===== src/rtl/hypercorex_pkg.sv =====
// Shared hypercorex definitions: default widths and the instruction fetch FSM encoding.
package hypercorex_pkg;

  localparam int unsigned InstMemAddrWidthDef = 32;
  localparam int unsigned InstWidthDef        = 32;
  localparam int unsigned FetchCountWidthDef  = 32;

  typedef enum logic [1:0] {
    IF_IDLE  = 2'd0,
    IF_RUN   = 2'd1,
    IF_DRAIN = 2'd2
  } if_state_e;

endpackage


===== src/rtl/inst_fetch_control.sv =====
// Instruction fetch sequencer: walks the PC through instruction memory, handles jumps,
// debug single-step and decoder back-pressure, and reports completion.
module inst_fetch_control
  import hypercorex_pkg::*;
#(
  parameter int unsigned InstMemAddrWidth = InstMemAddrWidthDef,
  parameter int unsigned InstWidth        = InstWidthDef,
  parameter int unsigned FetchCountWidth  = FetchCountWidthDef
) (
  input  logic                        clk_i,
  input  logic                        rst_ni,
  input  logic                        clr_i,
  input  logic                        start_i,
  input  logic                        dbg_en_i,
  input  logic                        dbg_step_i,
  input  logic                        loop_en_i,
  input  logic [InstMemAddrWidth-1:0] inst_last_addr_i,
  input  logic                        inst_jump_i,
  input  logic [InstMemAddrWidth-1:0] inst_jump_addr_i,
  input  logic                        inst_loop_done_i,
  output logic [InstMemAddrWidth-1:0] inst_pc_o,
  output logic                        inst_rd_en_o,
  input  logic [InstWidth-1:0]        inst_rd_data_i,
  output logic [InstWidth-1:0]        inst_o,
  output logic                        inst_valid_o,
  input  logic                        inst_ready_i,
  output logic                        loop_en_o,
  output logic                        loop_stall_o,
  output logic                        busy_o,
  output logic                        done_o,
  output logic [FetchCountWidth-1:0]  fetch_count_o
);

  if_state_e                   state_q, state_d;
  logic [InstMemAddrWidth-1:0] pc_q;
  logic [FetchCountWidth-1:0]  count_q;
  logic                        valid_q;

  logic run, adv, end_cond, accept, launch;

  assign run      = (state_q == IF_RUN);
  assign accept   = valid_q && inst_ready_i;
  assign adv      = run && (!valid_q || inst_ready_i) && (!dbg_en_i || dbg_step_i);
  assign end_cond = loop_en_i ? inst_loop_done_i : (pc_q == inst_last_addr_i);
  assign launch   = (state_q == IF_IDLE) && start_i;

  always_ff @(posedge clk_i or negedge rst_ni) begin
    if (!rst_ni) begin
      state_q <= IF_IDLE;
    end else begin
      state_q <= state_d;
    end
  end

  // A jump in the same cycle as the end condition keeps the sequencer running.
  always_comb begin
    state_d = state_q;
    if (clr_i) begin
      state_d = IF_IDLE;
    end else begin
      unique case (state_q)
        IF_IDLE:  if (start_i) state_d = IF_RUN;
        IF_RUN:   if (adv && !inst_jump_i && end_cond) state_d = IF_DRAIN;
        IF_DRAIN: if (accept) state_d = IF_IDLE;
        default:  state_d = IF_IDLE;
      endcase
    end
  end

  always_comb begin
    inst_rd_en_o = adv;
    loop_en_o    = run;
    loop_stall_o = run && !adv;
    busy_o       = (state_q != IF_IDLE);
    done_o       = (state_q == IF_DRAIN) && accept && !clr_i;
  end

  always_ff @(posedge clk_i or negedge rst_ni) begin
    if (!rst_ni) begin
      pc_q    <= '0;
      count_q <= '0;
      valid_q <= 1'b0;
    end else if (clr_i) begin
      pc_q    <= '0;
      count_q <= '0;
      valid_q <= 1'b0;
    end else if (launch) begin
      pc_q    <= '0;
      count_q <= '0;
    end else if (adv) begin
      valid_q <= 1'b1;
      if (count_q != '1) count_q <= count_q + FetchCountWidth'(1);
      if (inst_jump_i) begin
        pc_q <= inst_jump_addr_i;
      end else if (!end_cond) begin
        pc_q <= pc_q + InstMemAddrWidth'(1);
      end
    end else if (accept) begin
      valid_q <= 1'b0;
    end
  end

  assign inst_pc_o     = pc_q;
  assign inst_o        = inst_rd_data_i;
  assign inst_valid_o  = valid_q;
  assign fetch_count_o = count_q;

endmodule

===== config.mk =====
export PLATFORM = asap7
export DESIGN_NAME = inst_fetch_control
export DESIGN_NICKNAME = d
export VERILOG_FILES = /design/src/rtl/hypercorex_pkg.sv /design/src/rtl/inst_fetch_control.sv
export SDC_FILE = /design/constraint.sdc
export NUM_CORES = 1
export LEC_CHECK = 0
export BUFFER_PORTS_ARGS = -buffer_cell BUFx2_ASAP7_75t_R
export CAP_MARGIN = 20
export CORE_ASPECT_RATIO = 1.4
export CORE_UTILIZATION = 53
export CORNER = TC
export CTS_BUF_LIST = BUFx4_ASAP7_75t_R BUFx8_ASAP7_75t_R
export CTS_CLUSTER_SIZE = 14
export DETAILED_ROUTE_END_ITERATION = 12
export HOLD_SLACK_MARGIN = 3.0
export PLACE_DENSITY = 0.85
export SETUP_SLACK_MARGIN = 50.0
export SLEW_MARGIN = 10
export SYNTH_ARGS = -nofsm -noshare
export SYNTH_HDL_FRONTEND = slang
export SYNTH_SLANG_ARGS = --single-unit

===== constraint.sdc =====
# times in ps, capacitances in fF
create_clock -name clk_i -period 530 [get_ports clk_i]
set_input_delay 53 -clock clk_i [delete_from_list [all_inputs] [get_ports clk_i]]
set_output_delay 53 -clock clk_i [all_outputs]
set_load 1 [all_outputs]

==> flow_metrics.env, run 1 <==
export IMPL_synthXorXnorAreaFrac_pct=3.53
export IMPL_placed_cell_area_sq_um=84.8
export IMPL_pre_cts_slack_ps=86.3
export IMPL_leakage_nw=62.2
export IMPL_portBuffers=143
export IMPL_clk_path_buf_depth=2
export IMPL_timing_fmax_mhz=2240
export IMPL_fin_util_pct=63.7
export IMPL_grtUsagem4_pct=3.94
export IMPL_vdd_drop_max_mv=1.44
export IMPL_maxCapViolations=0
export IMPL_worst_setup_path_start_kind="flip-flop"
export IMPL_gp_congestion=0.570
export IMPL_synth_distinct_cells=36
export IMPL_syn_avg_cell_area_sq_um=0.125
export IMPL_cts_resized=0
export IMPL_cts_setup_buffers=0
export IMPL_status="completed"
export IMPL_ioPinCount=208
export IMPL_clkSinkCount=67
export IMPL_die_h_microns=15.9
export IMPL_endpoint_kind="flip-flop"
export IMPL_synth_ff_type="DFFASRHQNx1"
export IMPL_synth_simple_gate_area_share_pct=19.3
export IMPL_overflow=0
export IMPL_synthTopCellsByCount="93 x INVx1, 67 x DFFASRHQNx1, 56 x AO21x1"
export IMPL_synth_most_common_cell="INVx1"
export IMPL_first_iter_violations=153
export IMPL_wire_per_inst_microns=2.16
export IMPL_netlist_top_cell_by_area="DFFASRHQNx1"
export IMPL_area_delta_synth_final_pct=18.6
export IMPL_worst_pin_slew_ps=157
export IMPL_die_area_sq_um=189
export IMPL_grt_pass1_wl_mm=2.86
export IMPL_place_hpwl_mm=1.45
export IMPL_cts_clk_slew_worst_paths_ps=22
export IMPL_rsz0062_at_grt="false"
export IMPL_grt_max_degree=41
export IMPL_reg2reg_depth=7
export IMPL_ys_seq_elements=67
export IMPL_reg2reg_to="fetch_count_o[30]"
export IMPL_fin_ws_ps=82.9
export IMPL_synth_comb_area_leader="compound AO/OA/AOI/OAI gates"
export IMPL_yosysWarnings=1
export IMPL_reg2reg_from="fetch_count_o[0]"
export IMPL_synthAdderAreaFrac_pct=0
export IMPL_powerDensity_nw_per_um2=3660
export IMPL_synth_compound_area_share_pct=30.2
export IMPL_finClkSkew_ps=4.71
export IMPL_synth_top_cell_area_share_pct=34.9
export IMPL_fin_setup_tns_ps=0
export IMPL_synthTopCellsByArea="DFFASRHQNx1 35%, AO21x1 6.7%, OA21x2 6.0%, INVx1 5.6%, BUFx2 5.5%"
export IMPL_fin_nets=854
export IMPL_holdBufCountCts=0
export IMPL_worstPathMaxFanout=21
export IMPL_hold_violations=0
export IMPL_use_m3_pct=25.2
export IMPL_drtPass1Iterations=4
export IMPL_regArea_sq_um=25.4
export IMPL_synth_area_sq_um=72.7
export IMPL_initial_utilization_pct=53.7
export IMPL_setup_viol=0
export IMPL_async_flop_share_pct=100
export IMPL_period_share_pct=84.4
export IMPL_slew_violations=0
export IMPL_slew_headroom_pct=50.9
export IMPL_final_area_sq_um=86.3
export IMPL_design_core_area_sq_um=135
export IMPL_busiest_layer="M3"
export IMPL_path_class="flip-flop to flip-flop"
export IMPL_m2_usage_pct=24.0
export IMPL_min_path_type="input port to asynchronous set/reset pin"
export IMPL_numCtsBuffers=9
export IMPL_rows=51
export IMPL_num_vias=6300
export IMPL_clk_latency_ps=64
export IMPL_drc=0
export IMPL_ctsHtreeMaxLevel=3
export IMPL_nFillCells=696
export IMPL_cts_root_buf="BUFx4"
export IMPL_drive_above_1_share_pct=36.4
export IMPL_r2r_slack_ps=83
export IMPL_cts_tree="built"
export IMPL_fp_dieW_microns=11.9
export IMPL_insertedDiodeCount=0
export IMPL_syn_inst=584
export IMPL_ys_seq_area_share_pct=34.9
export IMPL_drtAntennaViolNets=0
export IMPL_vias_per_cell=7.37
export IMPL_first_global_vias=6008
export IMPL_finalCriticalPeriod_ps=447
export IMPL_grtUsageTotal_pct=11.8
export IMPL_routed_wl_mm=1.85
export IMPL_multi_input_area_sq_um=38.5
export IMPL_worstPathArrival_ps=491
export IMPL_worstPathRequired_ps=574
routing by layer:
metal	vias up	wire, microns
M2	3328	546
M1	2282	-
M3	538	946
M7	-	0
M5	24	90
M6	2	6
M4	126	257
power by group:
group / internal (mW) / switching [mW]
sequential: 0.105 / 0.0163
clock: 0.0404 / 0.0553
combinational: 0.0495 / 0.0494
placed cells by master, fill, tap and decap left out, types with 3 or more instances in the layout:
| cell | n |
|---|---|
| BUFx2 | 143 |
| INVx1 | 93 |
| DFFASRHQNx1 | 67 |
| TIEHIx1 | 67 |
| AO21x1 | 56 |
| OA21x2 | 43 |
| OR3x1 | 33 |
| OR4x1 | 29 |
| AO22x1 | 29 |
| OR2x2 | 21 |
| OAI21x1 | 21 |
| NOR2x1 | 18 |
| XNOR2x2 | 16 |
| AND3x1 | 11 |
| OA211x2 | 11 |
| BUFx4 | 11 |
| AND2x2 | 10 |
| AO32x1 | 10 |
| NAND2x1 | 9 |
| AOI21x1 | 9 |
| OAI22x1 | 7 |
| OR5x1 | 6 |
| BUFx3 | 5 |
| AO221x1 | 3 |
| OA22x2 | 3 |
| NOR3x1 | 3 |
| AND4x1 | 3 |
cell type report:
cell class              instances  share of cell area, %
flip-flops and latches         67                   29.4
clock buffers                  11                   1.30
well taps                     102                   3.45
repair buffers                148                   12.6
multi-input cells             362                   44.7
tie cells                      67                   3.40
clock inverters                 5                  0.406
inverters                      93                   4.72
how the worst max path moves through the flow:
stage | depth (start not counted) | slack [ps] | end | start
2_1_floorplan | 8 | 128 | fetch_count_o[27] | fetch_count_o[0]
6_report | 7 | 83 | fetch_count_o[30] | fetch_count_o[0]
4_1_cts | 7 | 85 | fetch_count_o[30] | fetch_count_o[0]
3_5_place_dp | 7 | 86 | fetch_count_o[30] | fetch_count_o[0]
3_3_place_gp | 7 | 95 | fetch_count_o[30] | fetch_count_o[0]
5_1_grt | 7 | 68 | fetch_count_o[30] | fetch_count_o[0]
through the flow:
step / hold WS (ps) / std cells / power (mW)
floorplan: 31.8 / 650 / 0.195
detailed placement: 62.5 / 839 / 0.222
global route: 4.10 / 855 / 0.325
CTS: 6.08 / 855 / 0.315
finish: 5.88 / 855 / 0.316
global placement: 61.9 / 839 / 0.220
kinds of logic after synthesis:
| family | count (synthesis) |
|---|---|
| compound gates | 198 |
| simple gates | 148 |
| flops | 67 |
| xor+xnor | 16 |
| other cells | 1 |
| buf+inv | 154 |
worst max-delay path: stages, from the launching register on:
cell,delay (ps)
DFFASRHQNx1,74
OR4x2,64
OR5x1,75
OR4x1,57
OR3x1,42
OAI21x1,44
NOR2x1,48
OAI22x1,21
sequential cells by signal, indices dropped and copies added, names as in the netlist:
| name | flops |
|---|---|
| inst_valid_o | 1 |
| inst_pc_o | 32 |
| fetch_count_o | 32 |
| state_q | 2 |
Note: power is estimated with default switching activity, not from simulation.
==> inputs of run 2 (changes only) <==
--- a/config.mk
+++ b/config.mk
@@ -8,13 +8,13 @@
 export BUFFER_PORTS_ARGS = -buffer_cell BUFx2_ASAP7_75t_R
 export CAP_MARGIN = 20
 export CORE_ASPECT_RATIO = 1.4
-export CORE_UTILIZATION = 53
+export CORE_UTILIZATION = 48
 export CORNER = TC
 export CTS_BUF_LIST = BUFx4_ASAP7_75t_R BUFx8_ASAP7_75t_R
 export CTS_CLUSTER_SIZE = 14
 export DETAILED_ROUTE_END_ITERATION = 12
 export HOLD_SLACK_MARGIN = 3.0
-export PLACE_DENSITY = 0.85
+export PLACE_DENSITY = 0.82
 export SETUP_SLACK_MARGIN = 50.0
 export SLEW_MARGIN = 10
 export SYNTH_ARGS = -nofsm -noshare
==> constraint.sdc (replaced) <==
# times in ps, capacitances in fF
create_clock -name clk_i -period 387 [get_ports clk_i]
set_input_delay 38.7 -clock clk_i [delete_from_list [all_inputs] [get_ports clk_i]]
set_output_delay 38.7 -clock clk_i [all_outputs]
set_load 1 [all_outputs]
==> flow_metrics.env, run 2 (synthesized netlist as in run 1, its figures left out) <==
export IMPL_status="completed"
export IMPL_crit_family="simple AND/OR/NAND/NOR gates"
export IMPL_final_common_cell="BUFx2"
export IMPL_fin_ws_ps=18.0
export IMPL_first_iter_violations=192
export IMPL_drtAntennaViolNets=0
export IMPL_crit_end="inst_pc_o[14]"
export IMPL_fp_dieW_microns=12.4
export IMPL_leakage_nw=81.2
export IMPL_placed_cell_area_sq_um=87.9
export IMPL_pre_cts_slack_ps=-5.23
export IMPL_worst_setup_path_start_kind="flip-flop"
export IMPL_first_global_vias=6428
export IMPL_period_share_pct=95.4
export IMPL_area_delta_synth_final_pct=32.2
export IMPL_cp_cell_sequence="BUFx3 > XNOR2x2 > OR4x1 > OR5x1 > OR2x2 > OAI21x1 > BUFx6f > BUFx12f > BUFx12f > AOI211x1 > AO21x1"
export IMPL_rsz0062_at_grt="true"
export IMPL_die_area_sq_um=205
export IMPL_slowest_stage="DFFASRHQNx1"
export IMPL_startpoint="inst_pc_o[0]"
export IMPL_reg2reg_from="inst_pc_o[0]"
export IMPL_wl_m2_microns=581
export IMPL_m4_length_microns=322
export IMPL_crit_top_cell="BUFx12f"
export IMPL_numCtsBuffers=9
export IMPL_switching_share_pct=35.7
export IMPL_finalPower_mw=0.479
export IMPL_drc=0
export IMPL_min_path_type="input port to flip-flop"
export IMPL_rows=53
export IMPL_wl_m3_mm=1.11
export IMPL_reg2reg_depth=11
export IMPL_holdWs_ps=9.33
export IMPL_multi_input_area_sq_um=39.2
export IMPL_p_seq_share_pct=33.0
export IMPL_place_hpwl_mm=1.50
export IMPL_fin_nets=943
export IMPL_gp_congestion=0.593
export IMPL_intPower_mw=0.308
export IMPL_ioPinCount=208
export IMPL_cts_tree="built"
export IMPL_final_cell_mix="146 x BUFx2, 91 x INVx1, 72 x BUFx3, 67 x DFFASRHQNx1, 67 x TIEHIx1"
export IMPL_final_area_sq_um=96.2
export IMPL_slew_headroom_pct=25.8
export IMPL_place_inst=875
export IMPL_clkSinkCount=67
export IMPL_num_vias=6917
export IMPL_vias_per_cell=7.30
export IMPL_clk_path_buf_depth=2
export IMPL_powerDensity_nw_per_um2=4980
export IMPL_wire_per_inst_microns=2.21
export IMPL_die_h_microns=16.6
export IMPL_setup_viol=0
export IMPL_maxCapViolations=0
export IMPL_insertedDiodeCount=0
export IMPL_grtUsageTotal_pct=12.0
export IMPL_worstPathMaxFanout=6
export IMPL_comb_power_share_pct=36.7
export IMPL_slew_violations=0
export IMPL_p_sw_mw=0.171
export IMPL_hold_violations=0
export IMPL_fin_cells=948
export IMPL_cpPeakStageDelay_ps=71
export IMPL_reg2reg_to="inst_pc_o[14]"
export IMPL_design_core_area_sq_um=148
export IMPL_initial_utilization_pct=49.0
export IMPL_worstPathArrival_ps=426
export IMPL_routed_wl_mm=2.10
export IMPL_drive_above_1_share_pct=43.8
export IMPL_regArea_sq_um=25.4
export IMPL_path_class="flip-flop to flip-flop"
export IMPL_timing_fmax_mhz=2710
export IMPL_drtPass1Iterations=3
export IMPL_nFillCells=705
export IMPL_worst_pin_slew_ps=237
export IMPL_fin_util_pct=64.8
export IMPL_overflow=0
export IMPL_cts_root_buf="BUFx4"
export IMPL_hold_path_startpoint="clr_i"
export IMPL_finalCriticalPeriod_ps=369
export IMPL_p_clk_share_pct=30.3
export IMPL_cp_depth=11
export IMPL_finClkSkew_ps=4.91
export IMPL_worstPathRequired_ps=444
export IMPL_endpoint_kind="flip-flop"
export IMPL_grt_max_degree=68
export IMPL_ctsHtreeMaxLevel=3
export IMPL_portBuffers=143
export IMPL_fin_setup_tns_ps=0
export IMPL_cts_clk_slew_worst_paths_ps=22
export IMPL_grt_pass1_wl_mm=3.19
export IMPL_crit_buf_inv=4
export IMPL_r2r_slack_ps=18
export IMPL_vdd_drop_max_mv=2.66
export IMPL_clk_latency_ps=64
[run 2: cell types whose count changed in the layout (fill, tap and decap cells not counted), sizes merged]
cell / previous run / this run
BUF: 159 / 248
INV: 98 / 95
OAI21: 21 / 24
[run 2: layout make-up]
| type | count | share of cell area, % |
|---|---|---|
| repair buffers | 234 | 20.5 |
| tie cells | 67 | 3.05 |
| flip-flops and latches | 67 | 26.4 |
| multi-input cells | 365 | 40.8 |
| clock buffers | 14 | 1.64 |
| well taps | 106 | 3.21 |
| inverters | 93 | 4.26 |
| clock inverters | 2 | 0.121 |
[run 2: worst min path at each step]
stage                                    to  cells after the start  slack [ps]
after global routing             state_q[1]                      3           7
after floorplan            fetch_count_o[0]                      0          18
final                            state_q[1]                      3           9
after CTS                        state_q[1]                      3           9
after global placement    fetch_count_o[27]                      1          62
after detailed placement  fetch_count_o[27]                      1          63
[run 2: metal layers]
metal  vias up  track usage [%]  part of all wire [%]
M3         689             26.2                    53
M5          24             3.19                   3.8
M6           0            0.507                  0.24
M7           -                0                     0
M1        2466                -                     -
M4         129             4.41                    15
M2        3609             24.3                    28
[run 2: timing repair]
action | CTS | global route
hold endpoints to repair | 1 | 0
setup buffers | 33 | 14
gates resized for setup | 27 | 11
setup endpoints to repair | 62 | 65
cloned | 6 | 3
hold buffers | 1 | 0
pin swaps | 24 | 23
[run 2: worst min-delay path: stages]
cell and delay (ps):
BUFx2 13, BUFx2 24, AOI21x1 11
[run 2: power groups by stage]
| stage | Sequential [mW] | Combinational [mW] | Clock (mW) |
|---|---|---|---|
| 5_1_grt | 0.159 | 0.182 | 0.152 |
| 3_3_place_gp | 0.163 | 0.149 | 0 |
| 6_report | 0.158 | 0.176 | 0.145 |
| 4_1_cts | 0.158 | 0.168 | 0.145 |
| 3_5_place_dp | 0.163 | 0.151 | 0 |
| 2_1_floorplan | 0.163 | 0.106 | 0 |
